--- src/rtl/l2_cacheline_adapter.sv ---
// l2_cacheline_adapter
//   Bridges the L2 full-line data path to a narrow burst memory port.
//   Line fill: collects `beats` read beats from memory into line_o.
//   Writeback: streams a victim line out to memory as ordered beats.
//
// Optional feature macro: L2_ADAPTER_REQ_LATCH_EN
//   defined   : address_i and line_i are captured on acceptance, so the cache
//               may change them after the accept edge.
//   undefined : address_o is combinational from address_i and write beats are
//               sliced from line_i; the cache holds both until resp_o.
//
// Ports
//   clk        clock, rising edge
//   rst        asynchronous reset, active low
//   read_i     line fill request from cache
//   write_i    line writeback request from cache
//   address_i  line address from cache
//   line_i     victim line for writeback
//   line_o     assembled fill line (valid while resp_o = 1)
//   resp_o     one-cycle completion pulse to cache
//   address_o  memory address, line offset bits cleared
//   read_o     memory read request
//   write_o    memory write request
//   burst_o    write beat to memory
//   burst_i    read beat from memory
//   resp_i     memory beat acknowledge, one beat per high cycle
//
// state | meaning
// IDLE  | waiting for a request; write has priority over read
// READ  | collecting fill beats into line_o
// WRITE | streaming victim beats on burst_o
// DONE  | resp_o high for one cycle, then back to IDLE
module l2_cacheline_adapter #(
  parameter int s_line  = 256,
  parameter int s_burst = 64
) (
  input  logic                clk,
  input  logic                rst,
  input  logic                read_i,
  input  logic                write_i,
  input  logic [31:0]         address_i,
  input  logic [s_line-1:0]   line_i,
  output logic [s_line-1:0]   line_o,
  output logic                resp_o,
  output logic [31:0]         address_o,
  output logic                read_o,
  output logic                write_o,
  output logic [s_burst-1:0]  burst_o,
  input  logic [s_burst-1:0]  burst_i,
  input  logic                resp_i
);

  localparam int beats = s_line / s_burst;
  localparam int s_off = $clog2(s_line / 8);
  localparam int CW    = (beats > 1) ? $clog2(beats) : 1;
  // Clears the byte-offset-within-line bits of an address.
  localparam logic [31:0] OFF_MASK = ~((32'd1 << s_off) - 32'd1);

  typedef enum logic [1:0] {IDLE, READ, WRITE, DONE} state_t;

  state_t            r_state;
  logic [CW-1:0]     r_cnt;
  logic [CW-1:0]     w_cnt_inc;
  logic              w_last;
  logic [31:0]       w_lo_cur;
  logic [31:0]       w_lo_nxt;
  logic [s_line-1:0] w_line;

  assign w_cnt_inc = r_cnt + 1'b1;
  assign w_last    = (r_cnt == CW'(beats - 1));
  assign w_lo_cur  = s_burst * 32'(r_cnt);
  // Only used when not on the last beat, so it never leaves the line.
  assign w_lo_nxt  = s_burst * 32'(w_cnt_inc);

`ifdef L2_ADAPTER_REQ_LATCH_EN
  logic [31:0]       r_addr;
  logic [s_line-1:0] r_line;

  always_ff @(posedge clk or negedge rst) begin
    if (!rst) begin
      r_addr <= '0;
      r_line <= '0;
    end else if (r_state == IDLE) begin
      if (write_i || read_i) r_addr <= address_i;
      if (write_i)           r_line <= line_i;
    end
  end

  assign w_line    = r_line;
  assign address_o = r_addr & OFF_MASK;
`else
  assign w_line    = line_i;
  assign address_o = address_i & OFF_MASK;
`endif

  always_ff @(posedge clk or negedge rst) begin
    if (!rst) begin
      r_state <= IDLE;
      r_cnt   <= '0;
      line_o  <= '0;
      resp_o  <= 1'b0;
      read_o  <= 1'b0;
      write_o <= 1'b0;
      burst_o <= '0;
    end else begin
      case (r_state)
        IDLE: begin
          if (write_i) begin
            r_state <= WRITE;
            r_cnt   <= '0;
            write_o <= 1'b1;
            // First beat comes straight from line_i: the latched copy is
            // only written on this same edge.
            burst_o <= line_i[s_burst-1:0];
          end else if (read_i) begin
            r_state <= READ;
            r_cnt   <= '0;
            read_o  <= 1'b1;
          end
        end
        READ: begin
          if (resp_i) begin
            line_o[w_lo_cur +: s_burst] <= burst_i;
            if (w_last) begin
              r_state <= DONE;
              r_cnt   <= '0;
              read_o  <= 1'b0;
              resp_o  <= 1'b1;
            end else begin
              r_cnt <= w_cnt_inc;
            end
          end
        end
        WRITE: begin
          if (resp_i) begin
            if (w_last) begin
              r_state <= DONE;
              r_cnt   <= '0;
              write_o <= 1'b0;
              resp_o  <= 1'b1;
            end else begin
              r_cnt   <= w_cnt_inc;
              burst_o <= w_line[w_lo_nxt +: s_burst];
            end
          end
        end
        DONE: begin
          resp_o  <= 1'b0;
          r_state <= IDLE;
        end
        default: begin
          r_state <= IDLE;
          resp_o  <= 1'b0;
          read_o  <= 1'b0;
          write_o <= 1'b0;
        end
      endcase
    end
  end

endmodule

--- config.mk ---
export PLATFORM = asap7
export DESIGN_NAME = l2_cacheline_adapter
export DESIGN_NICKNAME = d
export VERILOG_FILES = /design/src/rtl/l2_cacheline_adapter.sv
export SDC_FILE = /design/constraint.sdc
export NUM_CORES = 1
export LEC_CHECK = 0
export CAP_MARGIN = 20
export CORE_MARGIN = 2
export CORE_UTILIZATION = 60
export CORNER = TC
export DETAILED_ROUTE_END_ITERATION = 10
export DONT_BUFFER_PORTS = 1
export PLACE_DENSITY = 0.85
export SYNTH_ARGS = -nofsm -noshare
export SYNTH_HDL_FRONTEND = slang
export SYNTH_SLANG_ARGS = --single-unit
--- constraint.sdc ---
# times in ps, capacitances in fF
create_clock -name clk -period 570 [get_ports clk]
set_input_delay 171 -clock clk [delete_from_list [all_inputs] [get_ports clk]]
set_output_delay 171 -clock clk [all_outputs]
set_load 2 [all_outputs]
--- asap7_excerpts/config.mk ---
# Some lines of asap7/config.mk
# The design's config.mk overrides what is set with ?=.
export DONT_USE_CELLS          = *x1p*_ASAP7* *xp*_ASAP7*
export DONT_USE_CELLS          += SDF* ICG*
export IO_PLACER_H             ?= M4
export IO_PLACER_V             ?= M5
export PLACE_DENSITY ?= 0.60
export MIN_ROUTING_LAYER       ?= M2
export MIN_CLK_ROUTING_LAYER   ?= M4
export MAX_ROUTING_LAYER       ?= M7
--- asap7_excerpts/tech.lef ---
# Some lines of asap7/lef/asap7_tech_1x_201209.lef
LAYER M1
  TYPE ROUTING ;
  DIRECTION VERTICAL ;
  PITCH 0.036 ;
  WIDTH 0.018 ;
END M1
LAYER M2
  TYPE ROUTING ;
  DIRECTION HORIZONTAL ;
  WIDTH 0.018 ;
  PITCH 0.045 0.036 ;
END M2
LAYER M3
  TYPE ROUTING ;
  DIRECTION VERTICAL ;
  PITCH 0.036 ;
  WIDTH 0.018 ;
END M3
LAYER M4
  TYPE ROUTING ;
  DIRECTION HORIZONTAL ;
  PITCH 0.048 ;
  WIDTH 0.024 ;
END M4
LAYER M5
  TYPE ROUTING ;
  DIRECTION VERTICAL ;
  PITCH 0.048 ;
  WIDTH 0.024 ;
END M5
LAYER M6
  TYPE ROUTING ;
  DIRECTION HORIZONTAL ;
  PITCH 0.064 ;
  WIDTH 0.032 ;
END M6
LAYER M7
  TYPE ROUTING ;
  DIRECTION VERTICAL ;
  PITCH 0.064 ;
  WIDTH 0.032 ;
  TYPE ROUTING ;
  DIRECTION VERTICAL ;
END M7
# Some lines of asap7/lef/asap7sc7p5t_28_R_1x_220121a.lef
SITE asap7sc7p5t
  CLASS CORE ;
  SIZE 0.054 BY 0.270 ;
END asap7sc7p5t
--- asap7_excerpts/setRC.tcl ---
# Some lines of asap7/setRC.tcl
# Resistance in kohm and capacitance in fF, per um of wire. Final timing uses extracted values instead.
set_layer_rc -layer M2 -resistance 4.62311E-02 -capacitance 1.84542E-01
set_layer_rc -layer M3 -resistance 3.63251E-02 -capacitance 1.53955E-01
set_layer_rc -layer M4 -resistance 2.03083E-02 -capacitance 1.89434E-01
set_layer_rc -layer M5 -resistance 1.93005E-02 -capacitance 1.71593E-01
set_layer_rc -layer M6 -resistance 1.18619E-02 -capacitance 1.76146E-01
set_layer_rc -layer M7 -resistance 1.25311E-02 -capacitance 1.47030E-01
set_wire_rc -signal -resistance 3.23151E-02 -capacitance 1.73323E-01
set_wire_rc -clock -resistance 5.13971E-02 -capacitance 1.44549E-01
--- asap7_excerpts/cells.lib ---
/* Excerpt of the cell library that the flow read, with its values unchanged. Cells: for some kinds
   of gate, the type with the most instances after synthesis of run 1. Some cells of the worst setup
   path after synthesis of run 1 are included. Some of that path's arcs have their delay table, with
   only the index points near the path's slews and loads. The other tables are samples, cut to their
   first index points. All files have the units and conditions of the first. Other cells, attributes
   and tables are omitted. */
/* asap7/lib/NLDM/asap7sc7p5t_AO_RVT_TT_nldm_211120.lib.gz */
library (asap7sc7p5t_AO_RVT_TT_nldm_211120) {
  delay_model : table_lookup;
  capacitive_load_unit (1,ff);
  leakage_power_unit : "1pW";
  time_unit : "1ps";
  voltage_unit : "1V";
  input_threshold_pct_fall : 50;
  input_threshold_pct_rise : 50;
  nom_temperature : 25;
  nom_voltage : 0.7;
  output_threshold_pct_fall : 50;
  output_threshold_pct_rise : 50;
  slew_lower_threshold_pct_fall : 10;
  slew_lower_threshold_pct_rise : 10;
  slew_upper_threshold_pct_fall : 90;
  slew_upper_threshold_pct_rise : 90;
  operating_conditions (PVT_0P7V_25C) {
    process : 1;
    temperature : 25;
    voltage : 0.7;
  }
  cell (AO21x1_ASAP7_75t_R) {
    area : 0.08748;
    leakage_power () {
      value : 121.333;
    }
    pin (Y) {
      direction : output;
      function : "(A1 * A2) + (B)";
    }
    pin (A1) {
      direction : input;
      capacitance : 0.556025;
      rise_capacitance : 0.556025;
      fall_capacitance : 0.547479;
    }
    pin (A2) {
      direction : input;
      capacitance : 0.57002;
      rise_capacitance : 0.57002;
      fall_capacitance : 0.56961;
    }
    pin (B) {
      direction : input;
      capacitance : 0.570737;
      rise_capacitance : 0.56451;
      fall_capacitance : 0.570737;
    }
  }
}
/* asap7/lib/NLDM/asap7sc7p5t_INVBUF_RVT_TT_nldm_220122.lib.gz */
library (asap7sc7p5t_INVBUF_RVT_TT_nldm_211120) {
  lu_table_template (delay_template_7x7_x1) {
    variable_1 : input_net_transition;
    variable_2 : total_output_net_capacitance;
  }
  cell (BUFx2_ASAP7_75t_R) {
    area : 0.0729;
    pin (Y) {
      direction : output;
      function : "A";
      timing () {
        related_pin : "A";
        timing_sense : positive_unate;
        timing_type : combinational;
        cell_fall (delay_template_7x7_x1) {
          index_1 ("5, 10, 20");
          index_2 ("1.44, 2.88, 5.76");
          values ( \
            "18.469, 21.5177, 26.7805", \
            "20.1543, 23.2247, 28.4881", \
            "23.8343, 26.8191, 32.0155" \
          );
        }
      }
    }
    pin (A) {
      direction : input;
      capacitance : 0.534279;
      rise_capacitance : 0.534279;
      fall_capacitance : 0.53423;
    }
  }
  cell (INVx1_ASAP7_75t_R) {
    area : 0.04374;
    leakage_power () {
      value : 51.1588;
    }
    pin (Y) {
      direction : output;
      function : "!A";
    }
    pin (A) {
      direction : input;
      capacitance : 0.619928;
      rise_capacitance : 0.619928;
      fall_capacitance : 0.619647;
    }
  }
}
/* asap7/lib/NLDM/asap7sc7p5t_SEQ_RVT_TT_nldm_220123.lib */
library (asap7sc7p5t_SEQ_RVT_TT_nldm_220123) {
  power_lut_template (passive_power_template_7x1) {
    variable_1 : input_transition_time;
  }
  cell (DFFASRHQNx1_ASAP7_75t_R) {
    area : 0.37908;
    leakage_power () {
      value : 288.555;
    }
    pin (QN) {
      direction : output;
      function : "IQN";
    }
    pin (CLK) {
      direction : input;
      capacitance : 0.462899;
      rise_capacitance : 0.462899;
      fall_capacitance : 0.461096;
      internal_power () {
        when : "(!D * !RESETN * !SETN * !QN)";
        rise_power (passive_power_template_7x1) {
          index_1 ("5, 10");
          values ( \
            "0.267014, 0.264108" \
          );
        }
      }
    }
    pin (D) {
      direction : input;
      capacitance : 0.561679;
      rise_capacitance : 0.561679;
      fall_capacitance : 0.558755;
    }
    pin (RESETN) {
      direction : input;
      capacitance : 0.73979;
      rise_capacitance : 0.73979;
      fall_capacitance : 0.737324;
    }
    pin (SETN) {
      direction : input;
      capacitance : 1.07945;
      rise_capacitance : 1.07724;
      fall_capacitance : 1.07945;
    }
    ff (IQN,IQNN) {
      clear : "!SETN";
      clocked_on : "CLK";
      next_state : "!D";
      preset : "!RESETN";
    }
  }
}
### Use of the excerpt's cells after synthesis of run 1

Cells by type
* INVx1: number 328, area of all instances 14.347 um^2
* DFFASRHQNx1: number 327, area of all instances 123.959 um^2
* AO21x1: number 324, area of all instances 28.344 um^2
* BUFx2: number 112, area of all instances 8.165 um^2
* other types (22): number 660, area of all instances 71.777 um^2
* total: number 1751, area of all instances 246.592 um^2

### Worst setup path after synthesis of run 1, arc by arc

OpenSTA, ideal clock, no wires.

* kind: input to output
* arrival at the input port: 171.0 ps

Arc by arc
* BUFx2: arc A -> Y, edge in and out fall -> fall, input transition 0.0 ps, output load 2.00 fF, cell delay 18.0 ps, arrival at the output 189.0 ps

* data arrival time: 189.0 ps
* data required time: 399.0 ps
* setup slack: 210.0 ps

==> results.cfg, run 1 <==
[outcome]
status = finished with violations
violations = max-slew violations

[layout]
fin_area_sq_um = 265.3
syn_to_final_growth_pct = 7.568
fin_nets = 2337
diodes = 0
drive_above_1_share = 0.1767
final.fill_count = 1837

[clock_tree]
clock_sinks = 327
root_buffer = BUFx4
clock_path_buffers = 3
postCtsSetupBuffers = 0
htreeDepth = 2
cts_buffers = 38
clk_latency_ps = 96
clk_pin_slew_worst_paths_ps = 17
cts_tree = done
cts-resized-gates = 0
cts_hold_buf = 0

[synth]
yosysTopAreaCell = DFFASRHQNx1
synth_seq_cells = 327
synth_commonest_cells = INVx1 (328), DFFASRHQNx1 (327), AO21x1 (324)
ys_async_sr_fraction = 1.000
synth.most_common_cell = INVx1
avgSynthCellArea_sq_um = 0.1408
ys.flop_type = DFFASRHQNx1
yosysSeqAreaShare = 0.5027
yosysTopAreaCellShare = 0.5027
yosys_warnings = 1
syn-instance-count = 1751
synth_area_leaders = DFFASRHQNx1 (50%), AO21x1 (11%), NOR2x1 (6.9%), AO211x2 (6.1%), INVx1 (5.8%)
synth_cell_type_count = 26
netlist_area_sq_um = 246.6

[setup_path]
r2r_end = line_o[199]$_DFFE_PN0P_
cp_max_fo = 83
arrival_ps = 510
critPathLaunchType = flop
ff2ff_setup_slack_ps = 136
r2r_start = r_state[1]$_DFFE_PN0P_
critical_path_required_ps = 645
critPathCapture = line_o[199]$_DFFE_PN0P_
crit_start = r_state[1]$_DFFE_PN0P_
critPathKind = reg2reg
endpoint_kind = flop
ff2ff_path_depth = 5

[placement]
port_buffers = 0
gp_congestion = 0.6056
dp_hpwl_mm = 5.119
dp_slack_ps = 159.9
dpl_cell_area_sq_um = 254.9

[timing]
tns_ps = 0
timing_worst_slew_pin_value_ps = 336.5
fin_ws_ps = 135.6
relSlewSlack = -0.05144
rsz0062_at_grt = false
finalCritPeriodShare = 0.7622
timing.final.max_slew_violations = 58
whs_ps = 46.94
clock_skew_ps = 6.513
setup_viol = 0
min_period_ps = 434.4
fmax_mhz = 2302
hold_violations = 0

[grt]
grt_use_m2 = 0.2382
grt_pass1_vias = 15129
grt_pass1_wl_mm = 9.538
grt_overflow = 0
grt_usage = 0.1286
grt-busiest-layer = M2
grt_use_m4 = 0.1043
grt_max_degree = 328
use_m3 = 0.2349

[worst_hold_path]
hp-class = in2async

[drt]
wl_per_cell_um = 3.089
vias_per_cell = 7.790
drc = 0
first_pass_iters = 4
ant_nets = 0
drt_iter0_drc = 589
routed_wl_mm = 6.645
vias = 16757

[power_and_ir_drop]
p_per_area_nw_per_um2 = 13170
max-vdd-ir-drop_mv = 4.604
leakagePower_uw = 0.1586

[floorplanning]
dieArea_sq_um = 589.1
coreArea_sq_um = 403.5
die_y_um = 24.27
start_util = 0.6111
io_pins = 712
chipWidth_um = 24.27
rows = 74

[job]
drv_cap = 0
## logic make-up (layout without fill, tap and decap cells)
group,count (synthesis),in the layout,share of synthesized area
other,2,332,0.0003548
and+or+nand+nor,340,340,0.1215
DFF,327,327,0.5027
buffers and inverters,489,411,0.1103
AOI/OAI and AO/OA,593,593,0.2651
## how the worst min path moves through the flow
stage                                    to               startpoint  slack (ps)  depth (start not counted)
floorplan           line_o[192]$_DFFE_PN0P_  line_o[192]$_DFFE_PN0P_          69                          2
global placement    line_o[232]$_DFFE_PN0P_  line_o[232]$_DFFE_PN0P_          70                          2
detailed placement  line_o[214]$_DFFE_PN0P_  line_o[214]$_DFFE_PN0P_          70                          2
CTS                 line_o[141]$_DFFE_PN0P_                      rst          53                          0
global route        line_o[136]$_DFFE_PN0P_                      rst          39                          0
finish              line_o[140]$_DFFE_PN0P_                      rst          47                          0
## layout by cell type (no fill, tap or decap), drive strengths merged, types with 64 or more instances in the layout
cell and instances:
AO32 64, AO21 324, DFFASRHQN 327, NAND2 66
OA21 134, NOR2 194, AO211 64, TIEHI 327
AND2 66, BUF 77, INV 333
## critical path: stages, from the launching register on
cell         delay (ps)
DFFASRHQNx1         109
INVx1                42
OR5x1                56
BUFx6f               32
NAND2x1              47
OA21x2               29
## final cells by class
cell class / count / area (sq um) / area share
Tap cell: 148 / 4.316 / 0.01627
Tie cell: 332 / 14.52 / 0.05475
Sequential cell: 327 / 124.0 / 0.4673
Clock inverter: 5 / 0.6853 / 0.002583
Multi-Input combinational cell: 933 / 95.35 / 0.3595
Clock buffer: 58 / 8.792 / 0.03314
Timing Repair Buffer: 19 / 3.178 / 0.01198
Inverter: 329 / 14.45 / 0.05447
## power breakdown
group          switching (uW)  internal [uW]
logic                     877            706
clock network             234            292
registers                 220           1170
## metrics by stage
stage               cells  power (uW)    util
floorplan            2081        2790       -
global placement     2086        2932  0.6317
detailed placement   2086        2959  0.6317
CTS                  2149        3480  0.6552
global route         2151        3606  0.6574
finish               2151        3495  0.6574
## state kept, by name, indices dropped and copies added, names as in the netlist
| signal | count |
|---|---|
| resp_o | 1 |
| read_o | 1 |
| r_state | 2 |
| write_o | 1 |
| r_cnt | 2 |
| line_o | 256 |
| burst_o | 64 |
## per-layer routing
metal / routed length (um) / vias to the layer above
M6: 12 / 4
M5: 624 / 20
M7: 0 / -
M1: - / 5724
M3: 2868 / 1795
M4: 1414 / 468
M2: 1725 / 8746
Power figures use the tool's default switching activity.
==> run 2, diff against run 1 <==
--- a/config.mk
+++ b/config.mk
@@ -5,6 +5,7 @@
 export SDC_FILE = /design/constraint.sdc
 export NUM_CORES = 1
 export LEC_CHECK = 0
+export ABC_AREA = 1
 export CAP_MARGIN = 20
 export CORE_MARGIN = 2
 export CORE_UTILIZATION = 60
==> constraint.sdc (replaced) <==
# times in ps, capacitances in fF
create_clock -name clk -period 440 [get_ports clk]
set_input_delay 132 -clock clk [delete_from_list [all_inputs] [get_ports clk]]
set_output_delay 132 -clock clk [all_outputs]
set_load 2 [all_outputs]
==> run 2 against run 1 <==
- the run still ends with max-slew violations unresolved
- final cell count up 14%
- flip-flop and latch count unchanged
- register-to-register slack worse by 98 ps
- combinational power rose by 59%
- first-iteration DRC count fell by 37%
- sequential share of layout area fell by 4.5 points
- maximum frequency up 7.9%
- clock skew up 5.7 ps
- sequential power is 28% higher
- global-route usage decreased by 0.12 points
- largest cell class unchanged
- total power rose by 41%
==> results.cfg, run 2 <==
[outcome]
status = finished with violations
violations = max-slew violations

[clock_tree]
postCtsSetupBuffers = 0
clock_path_buffers = 3
clk_latency_ps = 92
cts_buffers = 18
cts_hold_buf = 0
cts_tree = done
root_buffer = BUFx8
clock_sinks = 327
clk_pin_slew_worst_paths_ps = 28
htreeDepth = 1
cts-resized-gates = 0

[grt]
grt_overflow = 0
grt_pass1_wl_mm = 10.66
grt_pass1_vias = 16793
grt_usage = 0.1274
grt_max_degree = 328

[drt]
wl_m4_mm = 1.506
vias_per_cell = 7.629
drt_iter0_drc = 374
routed_wl_mm = 7.318
vias = 18654
drc = 0
wl_m3_mm = 3.357
wl_per_cell_um = 2.993
first_pass_iters = 4
wl_m2_mm = 1.951
ant_nets = 0

[timing]
relSlewSlack = -0.009657
rsz0062_at_grt = false
clock_skew_ps = 12.24
min_period_ps = 402.5
tns_ps = 0
finalCritPeriodShare = 0.9147
fmax_mhz = 2485
setup_viol = 0
whs_ps = 11.93
timing.final.max_slew_violations = 13
timing_worst_slew_pin_value_ps = 323.1
hold_violations = 0

[floorplanning]
io_pins = 712
coreArea_sq_um = 460.7
rows = 79
dieArea_sq_um = 658.1
start_util = 0.6106
die_y_um = 25.65
chipWidth_um = 25.65

[synth]
ys_async_sr_fraction = 1.000
yosysSeqAreaShare = 0.4406
synth_cell_type_count = 31
avgSynthCellArea_sq_um = 0.1378
synth.most_common_cell = INVx1
synth_seq_cells = 327
yosysTopAreaCell = DFFASRHQNx1
netlist_area_sq_um = 281.3
syn-instance-count = 2042
yosys_warnings = 1
synth_commonest_cells = INVx1 (409), NAND2x1 (408), DFFASRHQNx1 (327)
ys.flop_type = DFFASRHQNx1
synth_area_leaders = DFFASRHQNx1 (44%), NAND2x1 (13%), AOI21x1 (8.1%), INVx1 (6.4%), OAI21x1 (5.4%)
yosysTopAreaCellShare = 0.4406

[setup_path]
ff2ff_path_depth = 5
critPathLaunchType = flop
critical_path_required_ps = 503
slowest_stage = DFFASRHQNx1
crit_path_frequent_cell = AOI21x1
endpoint_kind = flop
critPathKind = reg2reg
slowest_delay_ps = 107
cp_max_fo = 64
arrival_ps = 466
ff2ff_setup_slack_ps = 38
path_cells = INVx4, AOI21x1, BUFx6f, AOI21x1, AOI21x1

[layout]
top_regs = line_o (256), burst_o (64)
regMostFlops = line_o
layout_common_cells = INVx1 (408), NAND2x1 (408), DFFASRHQNx1 (327), TIEHIx1 (327), AOI21x1 (195)
syn_to_final_growth_pct = 4.400
seqCellArea_sq_um = 124.0
fin_nets = 2634
final.fill_count = 2129
drive_above_1_share = 0.1224
multi_input_area_sq_um = 118.2
largest_reg_flops = 256
diodes = 0
final_core_util = 0.6375

[worst_hold_path]
hp-class = in2async

[placement]
port_buffers = 0
dp_hpwl_mm = 5.777
gp_congestion = 0.5926

[job]
drv_cap = 0

[power_and_ir_drop]
max-vdd-ir-drop_mv = 9.361
leakagePower_uw = 0.1893
p_per_area_nw_per_um2 = 16770
run 2: cell types whose count changed in the layout (fill, tap and decap cells not counted), moves of 81 or more:
cell and delta:
NAND2x1 +342, AOI21x1 +195, AO21x1 -296, NOR2x1 -139
OAI21x1 +130, INVx1 +81
run 2: through the flow:
| stage | std cells | setup slack [ps] | total power (uW) | area, sq um |
|---|---|---|---|---|
| final | 2445 | 37.51 | 4924 | 293.7 |
| after detailed placement | 2413 | 86.45 | 4297 | 285.4 |
| after CTS | 2443 | 81.40 | 4911 | 292.8 |
| after global placement | 2413 | 93.80 | 4256 | 285.4 |
| after floorplan | 2372 | 150.1 | 4145 | 295.8 |
| after global routing | 2445 | 48.18 | 5080 | 293.7 |
run 2: cells by family after synthesis:
group | Yosys count | share of synthesized area
and+or+nand+nor | 610 | 0.2144
buffers and inverters | 579 | 0.1390
AOI/OAI and AO/OA | 524 | 0.2056
DFF | 327 | 0.4406
other | 2 | 0.0003109
run 2: metal layers:
metal	global-route usage	share of wire	vias up
M1	-	-	6343
M2	0.2402	0.27	9956
M3	0.2451	0.46	1907
M4	0.09995	0.21	402
M5	0.04411	0.065	44
M6	0.004361	0.0040	2
M7	0	0	-
run 2: report_power, final:
part / internal [uW] / leakage, uW / switching (uW)
Combinational: 857 / 0.117 / 1660
Clock: 310 / 0.0107 / 315
Sequential: 1520 / 0.0614 / 261
Total: 2690 / 0.189 / 2230
run 2: final timing paths:
| check | to | start |
|---|---|---|
| worst max-delay path | burst_o[5]$_DFFE_PN0P_ | r_state[0]$_DFFE_PN0P_ |
| worst min-delay path | line_o[165]$_DFFE_PN0P_ | rst |
| worst max register to register | burst_o[5]$_DFFE_PN0P_ | r_state[0]$_DFFE_PN0P_ |
| worst min register to register | line_o[229]$_DFFE_PN0P_ | line_o[229]$_DFFE_PN0P_ |
| max in group asynchronous | burst_o[5]$_DFFE_PN0P_ | rst |
| min in group clk | line_o[229]$_DFFE_PN0P_ | burst_i[37] |
run 2: cell type report:
class / count / share of cell area
Sequential cell: 327 / 0.4220
Tap cell: 158 / 0.01569
Timing Repair Buffer: 50 / 0.02283
Clock inverter: 8 / 0.004120
Clock buffer: 22 / 0.02125
Tie cell: 332 / 0.04944
Inverter: 414 / 0.06230
Multi-Input combinational cell: 1134 / 0.4023
run 2: worst max-delay path, delay by kind of cell (launching register included):
family | cells | cell delay (ps)
AOI/OAI and AO/OA | 3 | 97
buffers and inverters | 2 | 69
DFF | 1 | 107
==> run 3, diff against run 2 <==
--- a/config.mk
+++ b/config.mk
@@ -7,6 +7,7 @@
 export LEC_CHECK = 0
 export ABC_AREA = 1
 export CAP_MARGIN = 20
+export CORE_ASPECT_RATIO = 0.8
 export CORE_MARGIN = 2
 export CORE_UTILIZATION = 60
 export CORNER = TC
==> run 3 against run 2 <==
- the flow now finishes without violations
- via count decreased by 0.26%
- core utilization shrank 0.41 points
- clock skew is 4.7 ps lower
- flip-flop and latch count is the same
- final cell count is 0.61% lower
- largest power group unchanged
==> results.cfg, run 3 (synthesized netlist as in run 2, its figures left out) <==
[outcome]
status = finished clean

[job]
drv_cap = 0

[layout]
final_core_util = 0.6334
drive_above_1_share = 0.1228
top_regs = line_o (256), burst_o (64)
fin_area_sq_um = 293.1
final.fill_count = 2146
syn_to_final_growth_pct = 4.177
regMostFlops = line_o
fin_nets = 2635
diodes = 0
largest_reg_flops = 256
layout_common_cells = INVx1 (408), NAND2x1 (408), DFFASRHQNx1 (327), TIEHIx1 (327), AOI21x1 (195)

[timing]
finalCritPeriodShare = 0.8653
min_period_ps = 380.8
timing_worst_slew_pin_value_ps = 310.1
whs_ps = 16.90
tns_ps = 0
fmax_mhz = 2626
clock_skew_ps = 7.556
rsz0062_at_grt = false
relSlewSlack = 0.03083
setup_viol = 0
timing.final.max_slew_violations = 0
hold_violations = 0

[floorplanning]
die_y_um = 23.37
dieArea_sq_um = 659.2
rows = 71
coreArea_sq_um = 462.7
io_pins = 712
chipWidth_um = 28.21
start_util = 0.6080

[setup_path]
arrival_ps = 462
path_cells = AND2x2, BUFx10, NAND2x1, NAND2x1, OAI21x1, AOI21x1
endpoint_kind = flop
critPathKind = reg2reg
slowest_delay_ps = 92
crit_buf_inv = 1
ff2ff_path_depth = 6
cp_max_fo = 63
critPathLaunchType = flop
critical_path_required_ps = 521
slowest_stage = DFFASRHQNx1
crit_family = simple AND/OR/NAND/NOR gates
ff2ff_setup_slack_ps = 59
crit_cells = 6
crit_path_frequent_cell = NAND2x1

[drt]
routed_wl_mm = 7.275
wl_m3_mm = 3.248
drt_iter0_drc = 518
wl_m4_mm = 1.376
first_pass_iters = 4
drc = 0
ant_nets = 0
wl_per_cell_um = 2.994
vias_per_cell = 7.656
vias = 18605
wl_m2_mm = 1.949

[power_and_ir_drop]
p_per_area_nw_per_um2 = 16800
max-vdd-ir-drop_mv = 6.807
leakagePower_uw = 0.1889
power_uw = 4923

[clock_tree]
cts_buffers = 18
cts-resized-gates = 0
clock_sinks = 327
cts_hold_buf = 0
root_buffer = BUFx8
cts_tree = done
htreeDepth = 1
clk_latency_ps = 89
clk_pin_slew_worst_paths_ps = 17
clock_path_buffers = 3
postCtsSetupBuffers = 0

[placement]
gp_congestion = 0.6111
dpl_cell_area_sq_um = 285.0
dp_hpwl_mm = 5.780
port_buffers = 0

[grt]
grt_max_degree = 328
grt_pass1_vias = 16802
grt_usage = 0.1274
grt_pass1_wl_mm = 10.55
grt_overflow = 0

[worst_hold_path]
hp-class = in2async
==> run 3: layer usage <==
layer,up-vias,global-route usage,part of all wire
M1,6343,-,-
M2,9946,0.2427,0.27
M3,1832,0.2432,0.45
M4,438,0.08717,0.19
M5,38,0.05487,0.090
M6,8,0.007102,0.0058
M7,-,0,0
==> run 3: area by class of cell <==
| type | count | area (sq um) | share of cell area |
|---|---|---|---|
| Clock inverter | 4 | 0.9040 | 0.003084 |
| Clock buffer | 26 | 6.357 | 0.02169 |
| Sequential cell | 327 | 124.0 | 0.4229 |
| Timing Repair Buffer | 51 | 6.736 | 0.02298 |
| Tie cell | 332 | 14.52 | 0.04955 |
| Tap cell | 142 | 4.141 | 0.01413 |
| Inverter | 414 | 18.30 | 0.06243 |
| Multi-Input combinational cell | 1134 | 118.2 | 0.4032 |
==> run 3: power by group <==
part / total, uW / switching, uW / internal (uW)
clock network: 614 / 307 / 307
logic: 2520 / 1650 / 867
registers: 1790 / 265 / 1530
total: 4920 / 2220 / 2700
==> run 3: worst paths after layout <==
check / endpoint / start
setup / recovery: burst_o[6]$_DFFE_PN0P_ / r_cnt[0]$_DFFE_PN0P_
hold / removal: line_o[74]$_DFFE_PN0P_ / rst
setup reg to reg: burst_o[6]$_DFFE_PN0P_ / r_cnt[0]$_DFFE_PN0P_
hold reg to reg: line_o[246]$_DFFE_PN0P_ / line_o[246]$_DFFE_PN0P_
max in group asynchronous: burst_o[51]$_DFFE_PN0P_ / rst
min in group clk: line_o[204]$_DFFE_PN0P_ / burst_i[12]
==> run 3: per-stage QoR <==
step | instances | worst slack, ps
floorplan | 2372 | 150.1
global placement | 2398 | 86.97
detailed placement | 2398 | 84.53
CTS | 2428 | 75.70
global route | 2430 | 61.87
finish | 2430 | 59.25
